File: config.mk
export PLATFORM = asap7
export DESIGN_NAME = summ_sa_ctrl
export DESIGN_NICKNAME = d
export VERILOG_FILES = /design/src/rtl/summ_sa_ctrl.sv
export SDC_FILE = /design/constraint.sdc
export NUM_CORES = 1
export LEC_CHECK = 0
export ABC_AREA = 1
export BUFFER_PORTS_ARGS = -buffer_cell BUFx2_ASAP7_75t_R
export CAP_MARGIN = 20
export CORE_MARGIN = 1.2
export CORE_UTILIZATION = 35
export CORNER = TC
export DETAILED_ROUTE_END_ITERATION = 8
export PLACE_DENSITY = 0.64
export SETUP_SLACK_MARGIN = 2.0
export SLEW_MARGIN = 20
export SYNTH_ARGS = -nofsm -noshare
export SYNTH_HDL_FRONTEND = slang
export SYNTH_SLANG_ARGS = --single-unit
File: constraint.sdc
# times in ps, capacitances in fF
create_clock -name clk -period 640 [get_ports clk]
set_input_delay 64 -clock clk [delete_from_list [all_inputs] [get_ports clk]]
set_output_delay 64 -clock clk [all_outputs]
set_load 1 [all_outputs]
File: src/rtl/summ_sa_ctrl.sv
`default_nettype none
// ============================================================================
//  Module      : summ_sa_ctrl
//  Description : Per-focal-point sequencer for the summ_sa accumulator: clears,
//                streams NUM_CHANNELS samples, latches and hands off each sum.
//  Revision    : 1.0 - initial release
// ============================================================================
module summ_sa_ctrl #(
    parameter int DATA_WIDTH   = 16,
    parameter int NUM_CHANNELS = 4,
    parameter int SUM_WIDTH    = DATA_WIDTH + $clog2(NUM_CHANNELS),
    parameter int POINT_WIDTH  = 12,
    parameter int TIMEOUT      = 16
) (
    input  logic                   clk,
    input  logic                   reset,
    input  logic                   frame_start,
    input  logic [POINT_WIDTH-1:0] num_points,
    input  logic                   in_valid,
    input  logic [DATA_WIDTH-1:0]  in_data,
    output logic                   in_ready,
    output logic                   start_sum,
    output logic                   sum_en,
    output logic [DATA_WIDTH-1:0]  delayed_sample,
    output logic                   done_channel,
    input  logic [SUM_WIDTH-1:0]   sum_result,
    input  logic                   sum_valid,
    output logic                   out_valid,
    output logic [SUM_WIDTH-1:0]   out_data,
    output logic [POINT_WIDTH-1:0] out_index,
    input  logic                   out_ready,
    output logic                   busy,
    output logic                   frame_done,
    output logic                   timeout_err
);

    localparam int c_CH_W = $clog2(NUM_CHANNELS);
    localparam int c_TO_W = $clog2(TIMEOUT + 1);
    localparam logic [c_CH_W-1:0]      c_LAST_CH = c_CH_W'(NUM_CHANNELS - 1);
    localparam logic [c_TO_W-1:0]      c_TO_LAST = c_TO_W'(TIMEOUT - 1);
    localparam logic [POINT_WIDTH-1:0] c_ONE_PT  = POINT_WIDTH'(1);

    typedef enum logic [2:0] {
        S_IDLE   = 3'd0,
        S_START  = 3'd1,
        S_ACCUM  = 3'd2,
        S_LATCH  = 3'd3,
        S_WAIT   = 3'd4,
        S_OUTPUT = 3'd5,
        S_DONE   = 3'd6
    } state_t;

    state_t                 r_state;
    logic [POINT_WIDTH-1:0] r_num_points;
    logic [c_CH_W-1:0]      r_chan_cnt;
    logic [c_TO_W-1:0]      r_wait_cnt;
    logic [SUM_WIDTH-1:0]   r_out_data;
    logic [POINT_WIDTH-1:0] r_out_index;
    logic                   r_in_ready;
    logic                   r_start_sum;
    logic                   r_done_channel;
    logic                   r_out_valid;
    logic                   r_busy;
    logic                   r_frame_done;
    logic                   r_timeout_err;
    logic                   w_accept;

    // The sample path is combinational so an offered sample is summed in the
    // same cycle it is accepted.
    assign w_accept       = r_in_ready & in_valid;
    assign sum_en         = w_accept;
    assign delayed_sample = w_accept ? in_data : '0;

    assign in_ready     = r_in_ready;
    assign start_sum    = r_start_sum;
    assign done_channel = r_done_channel;
    assign out_valid    = r_out_valid;
    assign out_data     = r_out_data;
    assign out_index    = r_out_index;
    assign busy         = r_busy;
    assign frame_done   = r_frame_done;
    assign timeout_err  = r_timeout_err;

    always_ff @(posedge clk) begin
        if (reset) begin
            r_state        <= S_IDLE;
            r_num_points   <= '0;
            r_chan_cnt     <= '0;
            r_wait_cnt     <= '0;
            r_out_data     <= '0;
            r_out_index    <= '0;
            r_in_ready     <= 1'b0;
            r_start_sum    <= 1'b0;
            r_done_channel <= 1'b0;
            r_out_valid    <= 1'b0;
            r_busy         <= 1'b0;
            r_frame_done   <= 1'b0;
            r_timeout_err  <= 1'b0;
        end else begin
            r_start_sum    <= 1'b0;
            r_done_channel <= 1'b0;
            r_frame_done   <= 1'b0;
            case (r_state)
                S_IDLE: begin
                    if (frame_start) begin
                        r_num_points  <= num_points;
                        r_timeout_err <= 1'b0;
                        r_busy        <= 1'b1;
                        if (num_points == '0) begin
                            r_frame_done <= 1'b1;
                            r_state      <= S_DONE;
                        end else begin
                            r_start_sum <= 1'b1;
                            r_state     <= S_START;
                        end
                    end
                end
                S_START: begin
                    r_chan_cnt <= '0;
                    r_in_ready <= 1'b1;
                    r_state    <= S_ACCUM;
                end
                S_ACCUM: begin
                    if (w_accept) begin
                        if (r_chan_cnt == c_LAST_CH) begin
                            r_in_ready     <= 1'b0;
                            r_done_channel <= 1'b1;
                            r_state        <= S_LATCH;
                        end else begin
                            r_chan_cnt <= r_chan_cnt + 1'b1;
                        end
                    end
                end
                S_LATCH: begin
                    r_wait_cnt <= '0;
                    r_state    <= S_WAIT;
                end
                S_WAIT: begin
                    if (sum_valid) begin
                        r_out_data  <= sum_result;
                        r_out_valid <= 1'b1;
                        r_state     <= S_OUTPUT;
                    end else if (r_wait_cnt == c_TO_LAST) begin
                        // Accumulator never answered: abandon the frame.
                        r_timeout_err <= 1'b1;
                        r_busy        <= 1'b0;
                        r_state       <= S_IDLE;
                    end else begin
                        r_wait_cnt <= r_wait_cnt + 1'b1;
                    end
                end
                S_OUTPUT: begin
                    if (out_ready) begin
                        r_out_valid <= 1'b0;
                        if (r_out_index == r_num_points - c_ONE_PT) begin
                            r_frame_done <= 1'b1;
                            r_state      <= S_DONE;
                        end else begin
                            r_out_index <= r_out_index + c_ONE_PT;
                            r_start_sum <= 1'b1;
                            r_state     <= S_START;
                        end
                    end
                end
                S_DONE: begin
                    r_out_index <= '0;
                    r_busy      <= 1'b0;
                    r_state     <= S_IDLE;
                end
                default: r_state <= S_IDLE;
            endcase
        end
    end

endmodule
`default_nettype wire
# ---- Yosys cells after proc, flatten, opt, wreduce, memory -nomap -nowiden
# Index checks and enable logic that the tools add are counted.
dict set report totals {
  ff_bits 59
  in_bits 52
}
dict set report classes {
  addsub 4
  n_eq_ne 20
  n_mux 44
  bitwise_logic 3
  n_reduce_logical 19
}
# operator count
set ops {}
lappend ops {{$mux 12} 2}
lappend ops {{$mux 3} 8}
lappend ops {{$pmux 12 s2} 1}
lappend ops {{$ne 2x2->1 const B} 10}
lappend ops {{$mux 1} 19}
lappend ops {{$pmux 3 s6} 1}
lappend ops {{$mux 16} 1}
lappend ops {{$reduce_and 3->1} 5}
lappend ops {{$add 12x1->12 const B} 1}
lappend ops {{$eq 12x12->1} 1}
lappend ops {{$logic_not 12->1} 1}
lappend ops {{$sub 12x1->12 const B} 1}
lappend ops {{$mux 5} 2}
lappend ops {{$pmux 1 s2} 5}
lappend ops {{$pmux 5 s2} 1}
lappend ops {{$reduce_bool 2->1} 5}
lappend ops {{$eq 3x3->1 const B} 3}
lappend ops {{$reduce_and 4->1} 2}
lappend ops {{$eq 3x2->1 const B} 2}
lappend ops {{$add 5x1->5 const B} 1}
lappend ops {{$eq 5x4->1 const B} 1}
lappend ops {{$reduce_and 5->1} 1}
lappend ops {{$mux 2} 2}
lappend ops {{$pmux 2 s2} 1}
lappend ops {{other kinds (11)} 13}

# ---- Logic depth before layout (Yosys ltp)
# Gate-level depths: netlist of the first run.
dict set report logic_depth {
  ltp_word 5
  depth_mapped 15
  ltp_nobuf 14
}

# ---- Worst setup path before layout of the first run
# No wires, ideal clock.
dict set report synth_timing {
  path_type {register -> register}
  startpoint {register r_num_points[3]}
  endpoint {register r_out_index[10] (netlist: out_index[10])}
  setup_time_ps 21.0
  t_arrival_ps 338.8
  required_ps 619.0
  setup_slack_ps 280.2
  path_stages_with_launch 13
  path_buffers 1
  cell_sequence {DFFHQNx1 -> NAND2x2 -> NOR2x2 -> NAND3x2 -> XOR2x1 -> XOR2x1 -> NAND2x1 -> NOR2x1 -> AOI21x1 -> NAND2x2 -> BUFx6f -> OAI21x1 -> AOI21x1}
}
dict set report synth_between {
  elab_chain_len 4
}
# element line
set synth_lines {}
lappend synth_lines {{start: declaration} 54} ;# logic [POINT_WIDTH-1:0] r_num_points;
lappend synth_lines {{start signal: assignment} 106} ;# r_num_points <= num_points;
lappend synth_lines {{$sub 12x1->12} 155} ;# if (r_out_index == r_num_points - c_ONE_PT) begin
lappend synth_lines {{$eq 12x12->1} 155}
lappend synth_lines {{$ne 2x2->1 (no line)} n/a}
lappend synth_lines {{$reduce_and 3->1 (no line)} n/a}
lappend synth_lines {{end signal: assignment} 159} ;# r_out_index <= r_out_index + c_ONE_PT;
lappend synth_lines {{end: declaration} 58} ;# logic [POINT_WIDTH-1:0] r_out_index;
# No other way between the ends.
# A chain may end at the register's enable or synchronous reset.

# ---- Worst setup path in the final report of the first run
dict set report layout_timing {
  startpoint {register r_num_points[1]}
  endpoint {register r_out_index[2] (netlist: out_index[2])}
}
# The elaborated chain is that of the path after synthesis.

==> results of run 1 <==
## critical path, cell delays in order, from the launching register on
cell	delay, ps
DFFHQNx1	83
NAND2x2	45
NOR2x2	35
NAND2x2	26
NAND2x1	14
AOI21x1	18
NOR2x1	19
NAND3x1	21
NOR2x1	19
AOI21x1	28
NAND2x2	37
INVx3	33
NAND2x1	17
AOI21x1	13
## final timing paths
path	from	end	slack [ps]	depth (start not counted)
max	r_num_points[1]	out_index[2]	210	13
min	sum_result[8]	out_data[8]	22	2
max reg2reg	r_num_points[1]	out_index[2]	210	13
min reg2reg	out_index[9]	out_index[9]	53	1
## metal layers
| metal | vias up | GRT usage (%) | part of all wire [%] |
|---|---|---|---|
| M1 | 1656 | - | - |
| M2 | 2153 | 14.0 | 38 |
| M3 | 194 | 13.3 | 48 |
| M4 | 75 | 2.42 | 7.5 |
| M5 | 0 | 3.31 | 6.3 |
| M6 | 0 | 0 | 0 |
| M7 | - | 0 | 0 |
## cells by family (layout without fill, tap and decap cells)
family                 count (synthesis)  count (layout)  synth area share, %
XOR/XNOR                              17              17                 5.11
flip-flops                            59              59                 31.7
AO/OA/AOI/OAI                        124             124                 25.3
buffers and inverters                101             204                 9.84
AND/OR/NAND/NOR                      157             157                 28.0
## metrics by stage
stage	cell area (um^2)	setup WS (ps)	hold slack [ps]	util, %
finish	65.7	210	21.9	43.7
detailed placement	63.1	214	53.2	42.0
CTS	65.7	210	19.9	43.7
global placement	62.8	219	52.9	41.8
floorplan	54.2	280	51.5	-
global route	65.7	186	16.5	43.7
## power by group through the flow
stage / clock network, uW / logic [uW] / registers (uW)
6_report: 123 / 270 / 165
5_1_grt: 128 / 284 / 166
4_1_cts: 124 / 272 / 165
3_5_place_dp: 0 / 270 / 170
3_3_place_gp: 0 / 268 / 170
2_1_floorplan: 0 / 247 / 161
## cell type report
cell class / instances / area share, %
Sequential cell: 59 / 26.2
Multi-Input combinational cell: 298 / 48.2
Clock buffer: 14 / 3.68
Tap cell: 90 / 3.99
Inverter: 80 / 5.41
Timing Repair Buffer: 108 / 12.2
Clock inverter: 2 / 0.288
## sequential cells by signal, indices dropped and copies added, names as in the netlist
name / flops
frame_done: 1
out_index: 12
out_data: 18
start_sum: 1
busy: 1
done_channel: 1
r_wait_cnt: 5
r_state: 3
r_num_points: 12
timeout_err: 1
in_ready: 1
out_valid: 1
r_chan_cnt: 2
## cell usage in the layout (no fill, tap or decap), types with 8 or more instances in the layout
cell	n
BUFx2	106
XOR2x2	14
NOR2x1	30
BUFx4	9
NAND3x1	8
AOI21x1	31
DFFHQNx1	59
AND2x2	10
INVx1	77
NAND2x1	61
OAI21x1	17
AND3x1	32
OA211x2	8
OA21x2	59
==> qor.yml, run 1 <==
status: "finished, final reports clean"
fin_crit_sh_pct: 67.3
cts_resized: 0
drtIter0Drc: 44
yosysMostFrequentCell: "INVx1"
slew_headroom_pct: 52.5
tightest_slew_ps: 152
wl_m2_um: 463
place_inst: 635
p_clk_share_pct: 22.0
crit_fanout: 12
core_um2: 150
p_total_uw: 558
gr-total-overflow: 0
die_y_um: 14.8
die_x_um: 14.8
grt_pass1_wl_mm: 1.93
ff_latch_area_um2: 17.2
rows: 45
critical_path_class: "flop to flop"
yosys.cell_types.count: 31
ys_ff_latch: 59
vdd_drop_max_mv: 1.72
io_buffers: 105
seqPwrFrac_pct: 29.5
required_ps: 688
power.density_mw_per_mm2: 8490
final_cells: 651
dieArea_um2: 220
synthTopCellsByCount: "INVx1, NAND2x1, DFFHQNx1, OA21x2, AND3x1"
synth_top_area_cell: "DFFHQNx1"
cts_tree: "built"
synth_top_area_share_pct: 31.7
p_leak_uw: 0.0605
io-pin-count: 106
numCtsBuffers: 9
area_growth_pct: 21.2
clk_pin_slew_worst_paths_ps: 23
p_int_uw: 337
yosysSeqAreaShare_pct: 31.7
dp.final_hpwl_um: 982
antenna_cells: 0
pwr-share-comb_pct: 48.4
cts_hold_buf: 0
netSwitchingFraction_pct: 39.6
grt_pass1_vias: 3921
grt.total_usage_pct: 6.77
worstSetupStartpointType: "flop"
synth_area_per_cell_um2: 0.118
hold_class: "primary input to flop"
synthesis.nets: 510
drt-total-wl_mm: 1.21
tns_ps: 0
viasPerCell: 6.26
first_pass_iters: 2
clockBufferDepth: 2
m3_length_um: 579
start_util_pct: 36.1
postCtsSetupRepairBufs: 0
routedWlPerCell_um: 1.86
cts.sinks: 59
p_sw_uw: 221
grt_max_degree: 22
max_freq_mhz: 2320
drive_gt1_share_pct: 40.5
clock_latency_ps: 63
maxCapViolations: 0
place_congestion: 0.555
synth_async_sr_flop_share_pct: 0
post-route-drc-count: 0
htreeDepth: 3
nNetsFinal: 608
skew_ps: 4.07
ys.flop_type: "DFFHQNx1"
root_buffer: "BUFx4"
final_max_slew_viol_count: 0
min_period_ps: 430
multiInputGateArea_um2: 31.7
via_count: 4078
antenna_left: 0
mappedNetlistArea_um2: 54.2
arrival_ps: 478
ys_top_cells_by_area: "DFFHQNx1, OA21x2, NAND2x1"
grt_setup_unrepaired: "no"
hold_viol_final: 0
yosys_warnings: 1
final-setup-viol-count: 0
wl_m4_um: 91
fillers: 770
end_kind: "flop"
synthCells: 458
Power figures use the tool's default switching activity.
==> run 2: changes to the inputs <==
Clock period 640 ps to 420 ps, I/O delays scaled along.
==> run 2 against run 1 <==
Wire length increased by 2.5%. Critical endpoint is now out_index[6]. Largest power group unchanged. Highest routed layer unchanged. First-iteration DRC count is 14% higher. Setup slack got worse by 190 ps. Non-clock buffer count rose by 26. Clock-buffer cell count unchanged. Die area unchanged. Utilization rose by 1.1 points.
==> qor.yml, run 2 (synthesis gave the netlist of run 1 again) <==
max_freq_mhz: 2510
arrival_ps: 453
tns_ps: 0
crit_fanout: 7
area_growth_pct: 24.1
grt_pass1_wl_mm: 1.99
hold_viol_final: 0
hold_class: "primary input to flop"
rr_worst_depth: 13
required_ps: 475
skew_ps: 3.42
drive_gt1_share_pct: 43.0
cpMostUsedCell: "NAND2x1"
dpl-instance-area_um2: 63.5
place_congestion: 0.554
numCtsBuffers: 9
power.density_mw_per_mm2: 12600
via_count: 4175
start_util_pct: 36.1
die_y_um: 14.8
antenna_left: 0
largest_reg_flops: 18
whs_ps: 4.16
place_inst: 641
final-setup-viol-count: 0
cts_tree: "built"
clockBufferDepth: 2
post-route-drc-count: 0
wl_m2_um: 492
io-pin-count: 106
post-place-ws_ps: 24.3
final_max_slew_viol_count: 0
min_period_ps: 398
final_common_cell: "BUFx2"
antenna_cells: 0
gr-total-overflow: 0
final_cell_mix: "BUFx2, INVx1, NAND2x1"
critical_path_class: "flop to flop"
grt_max_degree: 23
io_buffers: 105
dp.final_hpwl_um: 998
vdd_drop_max_mv: 3.00
grt_setup_unrepaired: "no"
final_cells: 676
cts.sinks: 59
cp_cell_sequence: "NAND2x2, NOR3x2, NAND3x1, NAND2x1, INVx2, OAI21x1, NAND2x1, NOR2x1, AOI21x1, NAND2x2, BUFx3, NAND2x1, AOI21x1"
drtIter0Drc: 50
fin_ws_ps: 21.6
rows: 45
root_buffer: "BUFx4"
first_pass_iters: 4
p_leak_uw: 0.0623
fin_crit_sh_pct: 94.9
tightest_slew_ps: 159
maxCapViolations: 0
m3_length_um: 592
slowest_stage: "DFFHQNx1"
status: "finished, final reports clean"
slowest_delay_ps: 74
core_um2: 150
clk_pin_slew_worst_paths_ps: 20
slew_headroom_pct: 50.2
cts_resized: 0
worstSetupStartpointType: "flop"
drt-total-wl_mm: 1.24
grt.total_usage_pct: 6.94
dr.max_layer_used: "M5"
viasPerCell: 6.18
clock_latency_ps: 62
wl_m4_um: 80
nNetsFinal: 634
design_area_um2: 67.3
die_x_um: 14.8
dieArea_um2: 220
grt_pass1_vias: 4113
end_kind: "flop"
routedWlPerCell_um: 1.84
hold_depth: 2
htreeDepth: 3
run 2: cell types whose count changed in the layout (fill, tap and decap cells not counted):
cell / before / now
BUFx24: 3 / 2
BUFx2: 106 / 126
BUFx3: 1 / 9
INVx6: 1 / 0
BUFx6f: 2 / 0
BUFx4f: 1 / 0
BUFx10: 0 / 2
run 2: cell type report:
class                      instances  area, um^2
timing repair buffer             134        9.90
clock inverter                     1      0.0729
clock buffer                      14        2.27
fill                             798        82.9
multi-input combinational        298        31.7
inverter                          80        3.56
tap                               90        2.62
sequential                        59        17.2
run 2: final timing paths:
kind / slack [ps] / start / to
worst min-delay path: 4 / num_points[6] / r_num_points[6]
worst max register to register: 22 / r_num_points[3] / out_index[6]
worst max-delay path: 22 / r_num_points[3] / out_index[6]
worst min register to register: 55 / out_index[9] / out_index[9]
run 2: timing repair:
action	4_1_cts	5_1_grt
hold buffers	16	4
endpoints found under the hold margin	16	4
endpoints found under the setup margin	0	0
setup buffers	0	0
run 2: critical path, delay by kind of cell (launching register included):
family	cells	cell delay (ps)
buf+inv	2	51
compound gates	3	54
simple gates	8	207
flops	1	74
run 2: layer usage:
metal / GRT usage, % / vias up
M1: - / 1707
M2: 14.8 / 2189
M3: 13.3 / 196
M4: 1.91 / 83
M5: 3.90 / 0
M6: 0 / 0
M7: 0 / -
run 2: through the flow:
stage	power [uW]	utilization, %
after detailed placement	679	42.3
after global placement	676	42.3
final	846	44.8
after global routing	880	44.8
after CTS	850	44.6
after floorplan	621	-
run 2: where the power goes:
group	switching, uW	leakage [uW]	internal (uW)	total (uW)
clock network	62.8	0.00327	109	172
logic	248	0.0459	184	432
registers	22.4	0.0131	220	242
==> run 3: changes to the inputs <==
Clock period 420 ps to 510 ps, I/O delays scaled along.
==> run 3 against run 2 <==
Utilization shrank 1.0 points. Cell area shrank 2.3%. Setup slack gained 57 ps. Sequential share of layout area grew 0.60 points. Clock skew grew 1.1 ps. Global-route usage shrank 0.14 points. Clock power shrank 15%. Hold slack gained 4.5 ps. Clock-buffer cell count is the same. Combinational power shrank 22%. Cell count shrank 3.7%. Via count shrank 2.6%.
==> qor.yml, run 3 (synthesis gave the netlist of run 1 again) <==
status: "finished, final reports clean"
grt.total_usage_pct: 6.80
slew_headroom_pct: 52.1
power.density_mw_per_mm2: 10500
final-setup-viol-count: 0
numCtsBuffers: 9
crit_buf_inv: 1
grt_setup_unrepaired: "no"
start_util_pct: 36.1
die_y_um: 14.8
drive_gt1_share_pct: 40.5
reg2reg_to: "out_index[1]"
postCtsSetupRepairBufs: 0
p_clk_share_pct: 21.2
routedWlPerCell_um: 1.87
clk_pin_slew_worst_paths_ps: 22
p_int_uw: 416
io-pin-count: 106
cts_resized: 0
grt_pass1_vias: 3987
via_count: 4065
antenna_cells: 0
root_buffer: "BUFx4"
r2r_start: "r_num_points[1]"
area_growth_pct: 21.3
nNetsFinal: 608
final_cell_mix: "BUFx2, INVx1, NAND2x1"
viasPerCell: 6.24
grt_pass1_wl_mm: 1.93
fin_crit_sh_pct: 84.6
core_um2: 150
cp_num_cells: 13
p_sw_uw: 275
crit_fanout: 12
p_leak_uw: 0.0603
worstSetupStartpointType: "flop"
rrSetupSlack_ps: 78
tns_ps: 0
worstHoldStart: "sum_result[2]"
hold_class: "primary input to flop"
hold_viol_final: 0
grt_max_degree: 21
final_max_slew_viol_count: 0
post-route-drc-count: 0
cts_tree: "built"
max_freq_mhz: 2320
tightest_slew_ps: 153
first_pass_iters: 4
io_buffers: 105
place_congestion: 0.555
endpoint: "out_index[1]"
cp_cell_sequence: "NAND2x2, NOR2x2, NAND2x2, NAND2x1, AOI21x1, NOR2x1, NAND3x1, NOR2x1, AOI21x1, NAND2x2, INVx3, NAND2x1, AOI21x1"
clock_latency_ps: 63
netSwitchingFraction_pct: 39.8
whs_ps: 8.67
skew_ps: 4.51
htreeDepth: 3
critical_path_class: "flop to flop"
cts.sinks: 59
dp.final_hpwl_mm: 1.00
rr_worst_depth: 13
cp-startpoint: "r_num_points[1]"
maxCapViolations: 0
min_period_ps: 432
end_kind: "flop"
largest_reg_flops: 18
vdd_drop_max_mv: 2.07
clockBufferDepth: 2
drt-total-wl_mm: 1.22
required_ps: 557
gr-total-overflow: 0
rows: 45
critPathTopFamily: "simple AND/OR/NAND/NOR gates"
cts_hold_buf: 0
seqPwrFrac_pct: 29.9
slowest_stage: "DFFHQNx1"
slowest_delay_ps: 83
die_x_um: 14.8
antenna_left: 0
drtIter0Drc: 69
final_common_cell: "BUFx2"
pwr-share-comb_pct: 48.9
arrival_ps: 479
dieArea_um2: 220
==> run 3: power by group through the flow <==
stage / Sequential [uW] / Combinational [uW] / Clock, uW
finish: 207 / 338 / 146
global route: 208 / 355 / 154
CTS: 207 / 341 / 149
detailed placement: 213 / 339 / 0
global placement: 213 / 336 / 0
floorplan: 202 / 310 / 0
==> run 3: worst min path at each step <==
stage | end | slack [ps] | depth (start not counted)
floorplan | out_index[9] | 51 | 1
global placement | out_index[9] | 53 | 1
detailed placement | out_index[9] | 53 | 1
CTS | out_data[7] | 6 | 2
global route | out_data[2] | 3 | 2
finish | out_data[2] | 9 | 2
==> run 3: worst reg2reg max path, stage delays in order (launching register included) <==
cell and delay [ps]:
DFFHQNx1 83, NAND2x2 47, NOR2x2 36, NAND2x2 26, NAND2x1 14, AOI21x1 19, NOR2x1 19, NAND3x1 21
NOR2x1 19, AOI21x1 29, NAND2x2 37, INVx3 36, NAND2x1 17, AOI21x1 13
==> run 3: layout make-up <==
class / count / area [um^2]
Clock buffer: 14 / 2.27
Inverter: 80 / 3.56
Tap cell: 90 / 2.62
Timing Repair Buffer: 108 / 8.03
Sequential cell: 59 / 17.2
Multi-Input combinational cell: 298 / 31.7
Clock inverter: 2 / 0.394
Fill cell: 760 / 84.5
==> run 3: metrics by stage <==
step / cell area (um^2) / worst slack (ps) / util [%] / cells / total power [uW]
after floorplan: 54.2 / 150 / - / 458 / 511
after global placement: 62.8 / 88.8 / 41.8 / 633 / 549
after detailed placement: 63.1 / 82.3 / 42.0 / 635 / 552
after CTS: 65.8 / 78.8 / 43.8 / 651 / 696
after global routing: 65.8 / 55.8 / 43.8 / 651 / 718
final: 65.8 / 78.4 / 43.8 / 651 / 691
==> run 3: per-layer routing <==
metal	global-route usage, %	vias to the layer above	wire length [um]
M1	-	1655	-
M7	0	-	0
M6	0	0	0
M5	3.27	0	77
M4	2.69	76	87
M3	13.1	197	584
M2	14.1	2137	470
